**config.mk**
```make
export PLATFORM = asap7
export DESIGN_NAME = stream_width_packer
export DESIGN_NICKNAME = d
export VERILOG_FILES = /design/src/rtl/stream_width_packer.sv
export SDC_FILE = /design/constraint.sdc
export NUM_CORES = 1
export LEC_CHECK = 0
export ABC_AREA = 1
export BUFFER_PORTS_ARGS = -buffer_cell BUFx2_ASAP7_75t_R
export CORE_MARGIN = 2.5
export CORE_UTILIZATION = 43
export CORNER = BC
export DETAILED_ROUTE_END_ITERATION = 10
export PLACE_DENSITY = 0.59
export SYNTH_ARGS = -nofsm -noshare
export SYNTH_HDL_FRONTEND = slang
export SYNTH_SLANG_ARGS = --single-unit
```
**constraint.sdc**
```tcl
# times in ps, capacitances in fF
create_clock -name rclk -period 237 [get_ports rclk]
set_clock_uncertainty 5 [all_clocks]
set_input_delay 47.4 -clock rclk [delete_from_list [all_inputs] [get_ports rclk]]
set_output_delay 47.4 -clock rclk [all_outputs]
set_load 5 [all_outputs]
```
**src/rtl/stream_width_packer.sv**
```systemverilog
// Packs RATIO narrow beats from an async FIFO read port into one wide word.
// Partial words are emitted on an explicit flush or after TIMEOUT idle cycles.
module stream_width_packer #(
  parameter int DSIZE   = 8,
  parameter int RATIO   = 4,
  parameter int TIMEOUT = 255
) (
  input  logic                   rclk,
  input  logic                   rst_n,
  input  logic [DSIZE-1:0]       rdata,
  input  logic                   r_ok,
  output logic                   r_en,
  input  logic                   flush,
  output logic [DSIZE*RATIO-1:0] o_data,
  output logic [RATIO-1:0]       o_keep,
  output logic                   o_last,
  output logic                   o_valid,
  input  logic                   o_ready
);

  localparam int              CW        = $clog2(RATIO);
  localparam int              WW        = DSIZE * RATIO;
  localparam logic [CW-1:0]   LAST_LANE = CW'(RATIO - 1);
  localparam logic [15:0]     TMO       = 16'(TIMEOUT);

  logic [CW-1:0]    cnt_q, cnt_d;
  logic             flush_pend_q, flush_pend_d;
  logic [15:0]      idle_q, idle_d;
  logic [WW-1:0]    acc_q, acc_d;
  logic [WW-1:0]    data_q, data_d;
  logic [RATIO-1:0] keep_q, keep_d;
  logic             last_q, last_d;
  logic             valid_q, valid_d;

  logic out_free, beat, full_load, flush_load, timeout_hit;

  assign out_free    = ~valid_q | o_ready;
  assign r_en        = ~flush_pend_q & ((cnt_q != LAST_LANE) | out_free);
  assign beat        = r_ok & r_en;
  assign full_load   = beat & (cnt_q == LAST_LANE);
  assign flush_load  = flush_pend_q & out_free;
  assign timeout_hit = (TIMEOUT != 0) && (idle_q == TMO);

  always_comb begin
    cnt_d        = cnt_q;
    acc_d        = acc_q;
    flush_pend_d = flush_pend_q;
    idle_d       = idle_q;
    valid_d      = valid_q & ~o_ready;
    data_d       = data_q;
    keep_d       = keep_q;
    last_d       = last_q;

    // The top lane never lives in acc: the completing beat goes straight out.
    if (full_load) begin
      cnt_d                     = '0;
      data_d                    = acc_q;
      data_d[WW-DSIZE +: DSIZE] = rdata;
      keep_d                    = '1;
      last_d                    = 1'b0;
      valid_d                   = 1'b1;
      acc_d                     = '0;
    end else if (beat) begin
      cnt_d = cnt_q + 1'b1;
      for (int i = 0; i < RATIO; i++) begin
        if (cnt_q == CW'(i)) acc_d[i*DSIZE +: DSIZE] = rdata;
      end
    end else if (flush_load) begin
      cnt_d   = '0;
      data_d  = acc_q;
      for (int i = 0; i < RATIO; i++) begin
        keep_d[i] = (CW'(i) < cnt_q);
      end
      last_d       = 1'b1;
      valid_d      = 1'b1;
      acc_d        = '0;
      flush_pend_d = 1'b0;
    end

    // Evaluated on the post-beat lane count so a completing beat swallows the flush.
    if ((flush | timeout_hit) && (cnt_d != '0)) flush_pend_d = 1'b1;

    if (beat || (cnt_q == '0)) begin
      idle_d = '0;
    end else if (!flush_pend_q && (idle_q != 16'hFFFF)) begin
      idle_d = idle_q + 16'd1;
    end
  end

  always_ff @(posedge rclk or negedge rst_n) begin
    if (!rst_n) begin
      cnt_q        <= '0;
      flush_pend_q <= 1'b0;
      idle_q       <= '0;
      acc_q        <= '0;
      data_q       <= '0;
      keep_q       <= '0;
      last_q       <= 1'b0;
      valid_q      <= 1'b0;
    end else begin
      cnt_q        <= cnt_d;
      flush_pend_q <= flush_pend_d;
      idle_q       <= idle_d;
      acc_q        <= acc_d;
      data_q       <= data_d;
      keep_q       <= keep_d;
      last_q       <= last_d;
      valid_q      <= valid_d;
    end
  end

  assign o_data  = data_q;
  assign o_keep  = keep_q;
  assign o_last  = last_q;
  assign o_valid = valid_q;

endmodule

```
**asap7_excerpts/config.mk**
```make
# From asap7/config.mk (excerpt)
# A value set with ?= is a default, which the design's own settings replace.
export DONT_USE_CELLS          = *x1p*_ASAP7* *xp*_ASAP7*
export DONT_USE_CELLS          += SDF* ICG*
export MIN_ROUTING_LAYER       ?= M2
export MIN_CLK_ROUTING_LAYER   ?= M4
export MAX_ROUTING_LAYER       ?= M7
```
**asap7_excerpts/tech.lef**
```lef
# From asap7/lef/asap7_tech_1x_201209.lef (excerpt)
LAYER M2
  TYPE ROUTING ;
  DIRECTION HORIZONTAL ;
  WIDTH 0.018 ;
  PITCH 0.045 0.036 ;
END M2
LAYER M3
  TYPE ROUTING ;
  DIRECTION VERTICAL ;
  PITCH 0.036 ;
  WIDTH 0.018 ;
END M3
LAYER M4
  TYPE ROUTING ;
  DIRECTION HORIZONTAL ;
  PITCH 0.048 ;
  WIDTH 0.024 ;
END M4
LAYER M5
  TYPE ROUTING ;
  DIRECTION VERTICAL ;
  PITCH 0.048 ;
  WIDTH 0.024 ;
END M5
LAYER M6
  TYPE ROUTING ;
  DIRECTION HORIZONTAL ;
  PITCH 0.064 ;
  WIDTH 0.032 ;
END M6
LAYER M7
  TYPE ROUTING ;
  DIRECTION VERTICAL ;
  PITCH 0.064 ;
  WIDTH 0.032 ;
  TYPE ROUTING ;
  DIRECTION VERTICAL ;
END M7
# From asap7/lef/asap7sc7p5t_28_R_1x_220121a.lef (excerpt)
SITE asap7sc7p5t
  CLASS CORE ;
  SIZE 0.054 BY 0.270 ;
END asap7sc7p5t
```
**asap7_excerpts/setRC.tcl**
```tcl
# From asap7/setRC.tcl (excerpt)
# kohm/um and fF/um, for estimates until the routed wires are extracted.
set_layer_rc -layer M2 -resistance 4.62311E-02 -capacitance 1.84542E-01
set_layer_rc -layer M3 -resistance 3.63251E-02 -capacitance 1.53955E-01
set_layer_rc -layer M4 -resistance 2.03083E-02 -capacitance 1.89434E-01
set_layer_rc -layer M5 -resistance 1.93005E-02 -capacitance 1.71593E-01
set_layer_rc -layer M6 -resistance 1.18619E-02 -capacitance 1.76146E-01
set_layer_rc -layer M7 -resistance 1.25311E-02 -capacitance 1.47030E-01
set_wire_rc -signal -resistance 3.23151E-02 -capacitance 1.73323E-01
set_wire_rc -clock -resistance 5.13971E-02 -capacitance 1.44549E-01
```
**asap7_excerpts/cells.lib**
```liberty
/* Parts of the Liberty data used for synthesis and timing (excerpt, values as in the source). It
   holds, for a selection of cell families, the type with the most instances after synthesis of the
   first run. Some cells of the worst setup path after layout of the first run are included. Some of
   that path's arcs have their delay table, in full. The other tables are samples, cut to their
   first index points. Units and nominal conditions, the same in each file, are given once. Other
   cells, attributes and tables are omitted. */
/* asap7/lib/NLDM/asap7sc7p5t_INVBUF_RVT_FF_nldm_220122.lib.gz */
library (asap7sc7p5t_INVBUF_RVT_FF_nldm_211120) {
  delay_model : table_lookup;
  capacitive_load_unit (1,ff);
  leakage_power_unit : "1pW";
  time_unit : "1ps";
  voltage_unit : "1V";
  input_threshold_pct_fall : 50;
  input_threshold_pct_rise : 50;
  nom_temperature : 0;
  nom_voltage : 0.77;
  output_threshold_pct_fall : 50;
  output_threshold_pct_rise : 50;
  slew_lower_threshold_pct_fall : 10;
  slew_lower_threshold_pct_rise : 10;
  slew_upper_threshold_pct_fall : 90;
  slew_upper_threshold_pct_rise : 90;
  operating_conditions (PVT_0P77V_0C) {
    process : 1;
    temperature : 0;
    voltage : 0.77;
  }
  lu_table_template (delay_template_7x7_x1) {
    variable_1 : input_net_transition;
    variable_2 : total_output_net_capacitance;
  }
  cell (BUFx2_ASAP7_75t_R) {
    area : 0.0729;
    pin (Y) {
      direction : output;
      function : "A";
      max_capacitance : 92.16;
      timing () {
        related_pin : "A";
        timing_sense : positive_unate;
        timing_type : combinational;
        cell_rise (delay_template_7x7_x1) {
          index_1 ("5, 10, 20, 40, 80, 160, 320");
          index_2 ("1.44, 2.88, 5.76, 11.52, 23.04, 46.08, 92.16");
          values ( \
            "12.833, 15.1458, 19.2469, 27.0069, 42.2618, 72.6543, 133.354", \
            "14.375, 16.6819, 20.7855, 28.5441, 43.7948, 74.1835, 134.892", \
            "17.1077, 19.4002, 23.4934, 31.2509, 46.5124, 76.8973, 137.61", \
            "20.8177, 23.184, 27.2907, 35.1222, 50.3904, 80.7705, 141.482", \
            "25.6039, 28.1015, 32.3042, 40.0777, 55.4388, 85.8452, 146.558", \
            "31.6728, 34.398, 38.8072, 46.5747, 61.8341, 92.0182, 152.527", \
            "38.4882, 41.6179, 46.4592, 54.3858, 69.8277, 100.137, 160.306" \
          );
        }
      }
    }
    pin (A) {
      direction : input;
      capacitance : 0.577042;
    }
  }
  cell (INVx1_ASAP7_75t_R) {
    area : 0.04374;
    leakage_power () {
      value : 32.6162;
    }
    pin (Y) {
      direction : output;
      function : "!A";
      max_capacitance : 46.08;
    }
    pin (A) {
      direction : input;
      capacitance : 0.683716;
    }
  }
}
/* asap7/lib/NLDM/asap7sc7p5t_SIMPLE_RVT_FF_nldm_211120.lib.gz */
library (asap7sc7p5t_SIMPLE_RVT_FF_nldm_250407) {
  cell (NOR2x1_ASAP7_75t_R) {
    area : 0.08748;
    cell_leakage_power : 45.8729;
    leakage_power () {
      value : 45.8729;
    }
    pin (Y) {
      direction : output;
      function : "(!A * !B)";
      max_capacitance : 46.08;
    }
    pin (A) {
      direction : input;
      capacitance : 1.08944;
    }
    pin (B) {
      direction : input;
      capacitance : 1.10419;
    }
  }
}
/* asap7/lib/NLDM/asap7sc7p5t_SEQ_RVT_FF_nldm_220123.lib */
library (asap7sc7p5t_SEQ_RVT_FF_nldm_220123) {
  lu_table_template (delay_template_7x7) {
    variable_1 : input_net_transition;
    variable_2 : total_output_net_capacitance;
  }
  power_lut_template (passive_power_template_7x1) {
    variable_1 : input_transition_time;
  }
  cell (DFFASRHQNx1_ASAP7_75t_R) {
    area : 0.37908;
    leakage_power () {
      value : 190.671;
    }
    pin (QN) {
      direction : output;
      function : "IQN";
      max_capacitance : 46.08;
      timing () {
        related_pin : "CLK";
        timing_sense : non_unate;
        timing_type : rising_edge;
        cell_rise (delay_template_7x7) {
          index_1 ("5, 10, 20, 40, 80, 160, 320");
          index_2 ("0.72, 1.44, 2.88, 5.76, 11.52, 23.04, 46.08");
          values ( \
            "36.9439, 40.4758, 46.3054, 55.9834, 72.4464, 103.23, 163.707", \
            "38.459, 42.001, 47.8334, 57.5094, 74.0094, 104.727, 165.441", \
            "41.1668, 44.7092, 50.5411, 60.2201, 76.7139, 107.432, 168.159", \
            "45.1073, 48.6359, 54.4694, 64.1477, 80.6348, 111.372, 172.001", \
            "50.24, 53.786, 59.6159, 69.2883, 85.7843, 116.456, 177.253", \
            "56.9003, 60.432, 66.263, 75.9417, 92.3965, 123.158, 183.723", \
            "64.9872, 68.507, 74.3301, 83.9773, 100.474, 131.281, 191.669" \
          );
        }
      }
    }
    pin (CLK) {
      direction : input;
      capacitance : 0.503152;
      internal_power () {
        when : "(!D * !RESETN * !SETN * !QN)";
        rise_power (passive_power_template_7x1) {
          index_1 ("5, 10");
          values ( \
            "0.3345, 0.32966" \
          );
        }
      }
    }
    pin (D) {
      direction : input;
      capacitance : 0.623429;
    }
    pin (RESETN) {
      direction : input;
      capacitance : 0.802909;
    }
    pin (SETN) {
      direction : input;
      capacitance : 1.16446;
    }
    ff (IQN,IQNN) {
      clear : "!SETN";
      clocked_on : "CLK";
      next_state : "!D";
      preset : "!RESETN";
    }
  }
}
```
### The excerpt's cells in the synthesized netlist of the first run

Cells by type
* DFFASRHQNx1: count 89, total area 33.738 um2
* NOR2x1: count 82, total area 7.173 um2
* INVx1: count 77, total area 3.368 um2
* BUFx2: count 8, total area 0.583 um2
* other types (19): count 195, total area 20.951 um2
* all cells: count 451, total area 65.814 um2

### Worst setup path after layout of the first run, arc by arc

With extracted wires. A load is pins plus wire; the timer also models wire resistance, so a delay can differ from the table's value at that load.

* kind: flip-flop to output port
* launch clock arrival: 48.5 ps

Arcs
* DFFASRHQNx1: pins CLK to QN, edge in and out rise to rise, wire delay to the input 0.0 ps, input transition 19.9 ps, fanout 4, load capacitance 4.44 fF, cell delay 55.5 ps
* NOR2x2: pins A to Y, edge in and out rise to fall, wire delay to the input 0.6 ps, input transition 38.0 ps, fanout 4, load capacitance 4.78 fF, cell delay 19.5 ps
* AOI21x1: pins A1 to Y, edge in and out fall to rise, wire delay to the input 0.3 ps, input transition 23.1 ps, fanout 4, load capacitance 5.54 fF, cell delay 23.6 ps
* BUFx2: pins A to Y, edge in and out rise to rise, wire delay to the input 0.2 ps, input transition 40.0 ps, fanout 1, load capacitance 6.22 fF, cell delay 26.7 ps

* arrival time: 177.5 ps
* required time: 184.6 ps
* setup slack: 7.1 ps

==> out/results.ini, run 1 <==
[status]
outcome = finished, final reports clean

[die]
die_w_um = 17.4
start_util_pct = 44.0
rows = 45
chipHeight_um = 17.4
ios = 52
core_area_um2 = 150
die-area_um2 = 302

[timing]
worst_pin_slew_ps = 120
finalHoldViolations = 0
fmax_mhz = 4350
period_share_pct = 97.0
setup_viol = 0
max_slew_margin_pct = 62.4
min_period_ps = 230
finalSetupTns_ps = 0
slew_violations = 0
final.setup.worst_slack_ps = 7.12
grt_setup_unrepaired = no

[power]
ir_worst_vdd_v = 0.00610
power_mw = 2.73
p_per_area_nw_per_um2 = 34900
total_leakage_power_nw = 34.3

[logic_synthesis]
synthTopCellsByCount = 89 x DFFASRHQNx1, 82 x NOR2x1, 77 x INVx1
synth-seq-cells = 89
syn_area_um2 = 65.8
synth_area_leaders = DFFASRHQNx1 51%, NOR2x1 11%, AOI21x1 6.7%, NAND2x1 5.6%, INVx1 5.1%
synth.distinct_cells = 23
yosysTopAreaCell = DFFASRHQNx1
synthCells = 451
synthAdderAreaFrac_pct = 0
synth_flop_cell = DFFASRHQNx1
syn_area_per_cell_um2 = 0.146
synth_xor_area_share_pct = 0.487
synth_simple_gate_area_share_pct = 23.1
synth_warnings = 1
seq_area_frac_synth_pct = 51.3
synth_compound_area_share_pct = 17.0
synthMostInstantiatedCell = DFFASRHQNx1
synth_comb_area_leader = simple AND/OR/NAND/NOR gates
synthArstFlopShare_pct = 100
synth.top_cell.area_share_pct = 51.3

[global_routing]
grt-ovfl-total = 0
grt_use_m4_pct = 2.63
top_usage_layer = M2
grt_pass1_wl_mm = 2.00
grt_max_degree = 36
grt_util_m2_pct = 11.8
track_usage_pct = 5.16
grtUsagem3_pct = 9.19
grt_pass1_vias = 3812

[setup_path]
crit_slowest_cell = DFFASRHQNx1
crit_chain = NOR2x2, AOI21x1, BUFx2
cp.required_ps = 185
crit_buf_inv = 1
cp-end-kind = output pin
arrival_ps = 177
critPathMaxStageDelay_ps = 55
path_delay_family = flip-flops
critPathKind = register to output pin
cp_max_fo = 4
critPathLaunchType = register

[clock_tree]
clock_latency_ps = 49
cts-resized-gates = 0
numCtsBuffers = 9
cts_hold_buf = 0
clk_pin_slew_worst_paths_ps = 20
cts.sinks = 89
cts-root-buf = BUFx4
cts_tree = done
htreeDepth = 3
clockBufferDepth = 2

[route]
dr_total_vias = 4174
wl_mm = 1.25
ant_nets = 0
vias_per_cell = 5.98
dr.pass1.iters = 6
route.detailed.drc = 0
drt_iter0_markers = 144
wl_per_cell_um = 1.80

[job]
max-cap-violations = 0

[min_path]
hp-class = input port to register

[place]
dp_slack_ps = 19.8
port_buffers = 51
gp_congestion = 0.561
hpwlAfterDp_um = 945

[layout]
post-route-util_pct = 52.4
drive_gt1_share_pct = 20.4
fin_nets = 616
n_antenna_cell = 0
areaGrowthSynthToFinish_pct = 19.1

[final timing paths]
kind	to	start	slack, ps	cells past startpoint
max	r_en	cnt_q[0]	7	3
min	o_data[24]	rdata[0]	5	3
max reg2reg	o_data[12]	cnt_q[1]	17	7
min reg2reg	o_data[30]	o_data[30]	33	1
max in group asynchronous	idle_q[6]	rst_n	160	2
min in group asynchronous	o_keep[3]	rst_n	9	1
[tightest hold or removal path, delay by kind of cell]
family | cells | cell delay, ps
AO/OA/AOI/OAI | 2 | 12
buffers and inverters | 1 | 12
[power breakdown]
| part | total (mW) | leakage, nW | switching [mW] | internal [mW] |
|---|---|---|---|---|
| Sequential | 0.935 | 9.91 | 0.135 | 0.800 |
| Combinational | 1.42 | 22.8 | 0.898 | 0.519 |
| Clock | 0.382 | 1.58 | 0.204 | 0.178 |
| Total | 2.73 | 34.3 | 1.24 | 1.50 |
[logic make-up (layout without fill, tap and decap cells)]
kind of cell / after synthesis / count (layout)
compound gates: 100 / 100
other cells: 1 / 89
xor+xnor: 2 / 2
flops: 89 / 89
buf+inv: 99 / 168
simple gates: 160 / 160
[cells in the final DEF (no fill, tap or decap)]
cell type     instances
INVx2                 4
CKINVDCx5p33          1
NAND3x1               8
AOI22x1               8
INVx1                77
AND2x2                5
NAND2x2               4
AOI21x1              38
BUFx8                 1
BUFx2                51
OA21x2               20
BUFx12                2
NAND2x1              42
DFFASRHQNx1          89
XOR2x2                2
TIEHIx1              89
NOR2x2                2
OAI21x1              19
AND3x1                5
AND4x1               10
NOR2x1               82
AO21x1               15
INVx4                 3
NOR3x1                2
BUFx4                 9
BUFx6f                4
BUFx3                16
[cell type report]
class / instances / area (um2)
Fill cell: 805 / 71.2
Tie cell: 89 / 3.89
Timing Repair Buffer: 71 / 5.70
Tap cell: 90 / 2.62
Clock buffer: 12 / 1.56
Inverter: 81 / 3.60
Sequential cell: 89 / 33.7
Multi-Input combinational cell: 262 / 26.7
Clock inverter: 4 / 0.583
[flip-flops by register name (all words and copies together), names as in the netlist]
register / flops
o_data: 32
o_valid: 1
idle_q: 16
cnt_q: 2
o_last: 1
acc_q: 32
o_keep: 4
flush_pend_q: 1
[metal layers]
metal / routed length [um] / vias up
M6: 0 / 0
M7: 0 / -
M3: 566 / 205
M5: 39 / 0
M2: 499 / 2309
M1: - / 1614
M4: 148 / 46
[per-stage QoR]
| stage | cells | cell area [um2] | hold WS, ps |
|---|---|---|---|
| 6_report | 698 | 78.4 | 4.91 |
| 5_1_grt | 698 | 78.4 | 2.02 |
| 4_1_cts | 696 | 78.2 | 3.09 |
| 3_5_place_dp | 680 | 76.1 | 33.0 |
| 3_3_place_gp | 680 | 76.1 | 32.9 |
| 2_1_floorplan | 539 | 69.7 | 25.5 |
[what timing repair did]
| action | CTS | global route |
|---|---|---|
| setup buffers | 0 | 2 |
| hold endpoints to repair | 0 | 0 |
| endpoints found under the setup margin | 0 | 1 |
Power figures use the tool's default switching activity.
==> inputs of run 2 (changes only) <==
CAP_MARGIN = 40   (was default)
clock period = 300 ps   (was 237 ps; I/O delays follow)
==> run 2 against run 1 <==
Net effect: die area unchanged; critical path depth unchanged; hold slack improved by 13 ps; first-iteration DRC count decreased by 51%; combinational power decreased by 23%; non-clock buffer count decreased by 9; sequential power decreased by 21%; register-to-register slack improved by 38 ps; sequential share of layout area increased by 0.49 points; clock power decreased by 17%; critical path type unchanged.
==> out/results.ini, run 2 (synthesis gave the netlist of run 1 again) <==
[setup_path]
critPathMaxStageDelay_ps = 59  ; was 55 ps
crit_buf_inv = 1  ; unchanged
crit_chain = NOR2x2, AOI21x1, BUFx2  ; unchanged
critPathKind = register to output pin  ; unchanged
arrival_ps = 182  ; was 177 ps
crit_slowest_cell = DFFASRHQNx1  ; unchanged
critPathLaunchType = register  ; unchanged
path_delay_family = flip-flops  ; unchanged
r2r_end = o_data[27]  ; was o_data[12]
r2r-start = cnt_q[1]  ; unchanged
cp_max_fo = 5  ; was 4
critPathLaunch = cnt_q[0]  ; unchanged
cp-end-kind = output pin  ; unchanged
endpoint = r_en  ; unchanged
r2r_cells = 7  ; unchanged
cp.required_ps = 235  ; was 185 ps
worst-path-stages = 3  ; unchanged
ff2ff_setup_slack_ps = 55  ; was 17 ps

[clock_tree]
clock_latency_ps = 49  ; about the same
clockBufferDepth = 2  ; unchanged
cts_hold_buf = 0  ; unchanged
cts_tree = done  ; unchanged
cts-resized-gates = 0  ; unchanged
clk_pin_slew_worst_paths_ps = 20  ; about the same
htreeDepth = 3  ; unchanged
numCtsBuffers = 9  ; unchanged
cts-root-buf = BUFx4  ; unchanged
postCtsSetupBuffers = 0  ; unchanged
cts.sinks = 89  ; unchanged

[power]
total_leakage_power_nw = 33.6  ; was 34.3 nW
ir_worst_vdd_v = 0.00489  ; was 0.00610 V
p_per_area_nw_per_um2 = 27700  ; was 34900 nW/um2

[layout]
fin_cells = 689  ; was 698
fin_nets = 607  ; was 616
fillers = 828  ; was 805
areaGrowthSynthToFinish_pct = 17.8  ; was 19.1%
drive_gt1_share_pct = 19.2  ; was 20.4%
post-route-util_pct = 51.8  ; was 52.4%
final_cell_mix = 89 x DFFASRHQNx1, 89 x TIEHIx1, 82 x NOR2x1  ; unchanged
n_antenna_cell = 0  ; unchanged
final_cell_area_um2 = 77.5  ; was 78.4 um2

[route]
wl_per_cell_um = 1.77  ; was 1.80 um
wl_mm = 1.22  ; was 1.25 mm
drt_iter0_markers = 70  ; was 144
dr.pass1.iters = 4  ; was 6
ant_nets = 0  ; unchanged
dr_total_vias = 4110  ; was 4174
vias_per_cell = 5.97  ; was 5.98
route.detailed.drc = 0  ; unchanged

[global_routing]
grt_max_degree = 90  ; was 36
grt_pass1_vias = 3774  ; was 3812
grt-ovfl-total = 0  ; unchanged
track_usage_pct = 5.07  ; was 5.16%
grt_pass1_wl_mm = 1.97  ; was 2.00 mm

[die]
die-area_um2 = 302  ; unchanged
core_area_um2 = 150  ; unchanged
chipHeight_um = 17.4  ; unchanged
rows = 45  ; unchanged
ios = 52  ; unchanged
die_w_um = 17.4  ; unchanged
start_util_pct = 44.0  ; unchanged

[timing]
min_period_ps = 247
finalHoldViolations = 0  ; unchanged
period_share_pct = 82.4
grt_setup_unrepaired = no  ; unchanged
final.setup.worst_slack_ps = 52.8  ; was 7.12 ps
slew_violations = 0  ; unchanged
fmax_mhz = 4050
setup_viol = 0  ; unchanged
worst_pin_slew_ps = 148  ; was 120 ps
max_slew_margin_pct = 53.7  ; was 62.4%
finalSetupTns_ps = 0  ; unchanged

[place]
port_buffers = 51  ; unchanged
placed_area_um2 = 75.5  ; was 76.1 um2
hpwlAfterDp_um = 896  ; was 945 um
gp_congestion = 0.557  ; was 0.561
dp_slack_ps = 47.5  ; was 19.8 ps
placed_cells = 673  ; was 680

[status]
outcome = finished, final reports clean  ; unchanged

[job]
max-cap-violations = 0  ; unchanged

[min_path]
hp-class = input port to register  ; unchanged

run 2: cell types whose count changed in the layout (fill, tap and decap cells not counted), sizes merged:
| cell | change |
|---|---|
| BUF | -7 |
| INV | -1 |
| CKINVDC | -1 |
run 2: final cells by class:
| class | instances | area, um2 | share of cell area (%) |
|---|---|---|---|
| repair buffers | 62 | 4.91 | 6.34 |
| well taps | 90 | 2.62 | 3.38 |
| multi-input cells | 262 | 26.7 | 34.4 |
| clock buffers | 14 | 1.87 | 2.41 |
| inverters | 81 | 3.60 | 4.64 |
| flip-flops and latches | 89 | 33.7 | 43.5 |
| clock inverters | 2 | 0.190 | 0.244 |
| tie cells | 89 | 3.89 | 5.02 |
run 2: worst min-delay path, stage by stage:
cell,delay (ps)
BUFx2,12
AOI22x1,7
OAI21x1,5
run 2: how the worst min path moves through the flow:
stage	endpoint	cells past startpoint	start	slack (ps)
after CTS	o_data[29]	3	rdata[5]	16
final	o_data[29]	3	rdata[5]	18
after global routing	o_data[30]	3	rdata[6]	15
after global placement	o_data[25]	1	o_data[25]	33
after detailed placement	o_data[26]	1	o_data[26]	33
after floorplan	o_data[24]	1	o_data[24]	32
run 2: layer usage:
layer  share of wire (%)  vias to the layer above  GRT usage, %  wire length, um
M7                     0                        -             0                0
M6                     0                        0             0                0
M5                   2.4                        0          1.56               29
M4                   9.6                       36          2.35              117
M3                    43                      175          8.58              527
M2                    45                     2303          12.5              544
M1                     -                     1596             -                -
run 2: power by group:
part           switching (mW)  internal, mW  total [mW]
clock                   0.154         0.163       0.316
combinational           0.701         0.392        1.09
sequential              0.108         0.633       0.741
run 2: per-stage QoR:
stage / total power [mW] / hold WS, ps
final: 2.15 / 17.9
after global routing: 2.24 / 15.0
after CTS: 2.17 / 15.9
after detailed placement: 1.86 / 33.2
after global placement: 1.85 / 33.3
after floorplan: 1.67 / 31.8
==> inputs of run 3 (changes only) <==
ABC_AREA = 0   (was 1)
clock period = 240 ps   (was 300 ps; I/O delays follow)
==> run 3 against run 2 <==
Net effect: sequential power is 14% higher; final cell count is 11% lower; critical path depth is 1 higher; clock power is 23% higher; first-iteration DRC count is 64% higher; sequential share of layout area is 4.1 points higher; total power is 9.5% higher; register-to-register slack worse by 42 ps; non-clock buffer count is 6 higher; flip-flop and latch count stayed put; core utilization is 1.8 points higher; clock-buffer cell count stayed put; critical path type unchanged; largest power group unchanged.
==> out/results.ini, run 3 <==
[die]
die_w_um = 16.7  ; was 17.4 um
chipHeight_um = 16.7  ; was 17.4 um
rows = 42  ; was 45
ios = 52  ; unchanged
core_area_um2 = 132  ; was 150 um2
start_util_pct = 44.7  ; was 44.0%
die-area_um2 = 280  ; was 302 um2

[logic_synthesis]
synth-seq-cells = 89  ; unchanged
synth_warnings = 1  ; unchanged
syn_area_um2 = 59.1  ; was 65.8 um2
yosysTopAreaCell = DFFASRHQNx1  ; unchanged
syn_area_per_cell_um2 = 0.156  ; was 0.146 um2
synthMostInstantiatedCell = DFFASRHQNx1  ; unchanged
synthTopCellsByCount = 89 x DFFASRHQNx1, 48 x INVx1, 39 x AO21x1  ; was 89 x DFFASRHQNx1, 82 x NOR2x1, 77 x INVx1
synth_flop_cell = DFFASRHQNx1  ; unchanged
synthCells = 379  ; was 451
synth.distinct_cells = 32  ; was 23
synth_area_leaders = DFFASRHQNx1 57%, AO21x1 5.8%, OA21x2 4.8%, NOR2x1 4.6%, NAND2x1 4.3%  ; was DFFASRHQNx1 51%, NOR2x1 11%, AOI21x1 6.7%, NAND2x1 5.6%, INVx1 5.1%
seq_area_frac_synth_pct = 57.1  ; was 51.3%
synth.top_cell.area_share_pct = 57.1  ; was 51.3%
synthArstFlopShare_pct = 100  ; unchanged

[route]
m2_length_um = 443  ; was 544 um
ant_nets = 0  ; unchanged
dr.pass1.iters = 3  ; was 4
route.detailed.drc = 0  ; unchanged
drt_iter0_markers = 115  ; was 70
dr_wl_m3_um = 506  ; was 527 um
dr_total_vias = 3758  ; was 4110
vias_per_cell = 6.12  ; was 5.97
wl_m4_um = 106  ; was 117 um
wl_mm = 1.11  ; was 1.22 mm
wl_per_cell_um = 1.80  ; was 1.77 um

[global_routing]
track_usage_pct = 5.08  ; was 5.07%
grt_pass1_vias = 3452  ; was 3774
grt_pass1_wl_mm = 1.82  ; was 1.97 mm
grt_max_degree = 37  ; was 90
grt-ovfl-total = 0  ; unchanged

[power]
total_leakage_power_nw = 31.9  ; was 33.6 nW
clockPowerShare_pct = 16.5  ; was 14.7%
ir_worst_vdd_v = 0.00992  ; was 0.00489 V
p_switching_mw = 0.971  ; was 0.963 mW
pwr-share-comb_pct = 47.6  ; was 50.8%
sequentialPowerShare_pct = 35.8  ; was 34.4%
intPower_mw = 1.38  ; was 1.19 mW
p_per_area_nw_per_um2 = 33200  ; was 27700 nW/um2
swShare_pct = 41.2  ; was 44.8%

[timing]
fmax_mhz = 4410
finalSetupTns_ps = 0  ; unchanged
grt_setup_unrepaired = no  ; unchanged
min_period_ps = 227
slew_violations = 0  ; unchanged
worst_pin_slew_ps = 107  ; was 148 ps
setup_viol = 0  ; unchanged
max_slew_margin_pct = 66.5  ; was 53.7%
period_share_pct = 94.6
finalHoldViolations = 0  ; unchanged

[status]
outcome = finished, final reports clean  ; unchanged

[clock_tree]
htreeDepth = 3  ; unchanged
cts.sinks = 89  ; unchanged
cts_tree = done  ; unchanged
numCtsBuffers = 9  ; unchanged
cts-root-buf = BUFx4  ; unchanged
clock_latency_ps = 50  ; was 49 ps
clk_pin_slew_worst_paths_ps = 20  ; about the same
postCtsSetupBuffers = 0  ; unchanged
clockBufferDepth = 2  ; unchanged

[layout]
fin_nets = 538  ; was 607
n_antenna_cell = 0  ; unchanged
drive_gt1_share_pct = 28.7  ; was 19.2%
final_cell_mix = 89 x DFFASRHQNx1, 89 x TIEHIx1, 53 x BUFx2  ; was 89 x DFFASRHQNx1, 89 x TIEHIx1, 82 x NOR2x1
fillers = 705  ; was 828
fin_cells = 614  ; was 689
areaGrowthSynthToFinish_pct = 20.1  ; was 17.8%
final_cell_area_um2 = 70.9  ; was 77.5 um2

[place]
gp_congestion = 0.533  ; was 0.557
port_buffers = 51  ; unchanged
placed_cells = 597  ; was 673
hpwlAfterDp_um = 817  ; was 896 um
placed_area_um2 = 68.8  ; was 75.5 um2

[setup_path]
arrival_ps = 174  ; was 182 ps
cp-end-kind = output pin  ; unchanged
ff2ff_setup_slack_ps = 13  ; was 55 ps
critPathKind = register to output pin  ; unchanged
cp_max_fo = 12  ; was 5
cp.required_ps = 187  ; was 235 ps
critPathLaunchType = register  ; unchanged

[job]
max-cap-violations = 0  ; unchanged

[min_path]
hp-class = input port to asynchronous set/reset pin  ; was input port to register

## run 3: cell types whose count changed after synthesis, sizes merged, moves of 13 or more
cell / previous run / this run
INV: 81 / 48
NAND2: 46 / 30
OR3: 0 / 13
AND2: 5 / 21
AO21: 15 / 40
AOI21: 38 / 7
NOR2: 84 / 31
## run 3: worst paths after layout
path	startpoint	endpoint	cells past startpoint
worst max-delay path	flush_pend_q	r_en	4
worst min-delay path	rst_n	o_data[22]	2
worst max register to register	idle_q[3]	idle_q[3]	5
worst min register to register	o_last	o_last	1
max in group asynchronous	rst_n	acc_q[25]	3
min in group rclk	r_ok	cnt_q[0]	3
## run 3: timing repair
item	4_1_cts	5_1_grt
setup endpoints to repair	0	1
gates resized for setup	0	1
hold endpoints to repair	0	1
hold buffers	0	1
## run 3: metal layers
layer	track usage (%)	vias up	part of all wire [%]
M2	11.3	2127	40
M7	0	-	0
M3	8.95	152	46
M6	0	0	0
M5	2.38	0	4.6
M4	2.43	43	9.6
M1	-	1436	-
## run 3: through the flow
stage | utilization, % | power [mW] | setup WS [ps] | hold WS [ps]
after global placement | 52.0 | 1.99 | 19.7 | 34.8
after detailed placement | 52.0 | 1.99 | 16.2 | 34.9
after floorplan | - | 1.79 | 31.4 | 26.1
after CTS | 53.5 | 2.38 | 1.06 | 1.06
after global routing | 53.6 | 2.46 | 3.03 | 11.5
final | 53.6 | 2.35 | 13.1 | 13.8
## run 3: logic make-up (layout without fill, tap and decap cells)
| group | count (synthesis) | in the layout | share of synthesized area [%] |
|---|---|---|---|
| buffers and inverters | 69 | 132 | 6.74 |
| XOR/XNOR | 2 | 2 | 0.543 |
| AND/OR/NAND/NOR | 116 | 116 | 18.0 |
| other | 1 | 89 | 0.0741 |
| flip-flops | 89 | 89 | 57.1 |
| AO/OA/AOI/OAI | 102 | 102 | 17.6 |
## run 3: final cells by class
class	count	area, um2	share of cell area, %
clock buffers	14	1.81	2.55
clock inverters	2	0.190	0.267
inverters	48	2.11	2.98
multi-input cells	220	21.3	30.0
flip-flops and latches	89	33.7	47.6
well taps	84	2.45	3.45
tie cells	89	3.89	5.49
repair buffers	68	5.42	7.65
## run 3: power by group through the flow
stage | combinational (mW) | sequential (mW) | clock [mW]
6_report | 1.12 | 0.844 | 0.389
5_1_grt | 1.19 | 0.856 | 0.414
4_1_cts | 1.14 | 0.845 | 0.395
3_5_place_dp | 1.13 | 0.860 | 0
3_3_place_gp | 1.13 | 0.860 | 0
2_1_floorplan | 0.943 | 0.846 | 0
## run 3: worst max-delay path, cell delays in order (launching register included)
cell and delay (ps):
DFFASRHQNx1 54, INVx2 18, BUFx6f 21, AOI21x1 10
BUFx2 21
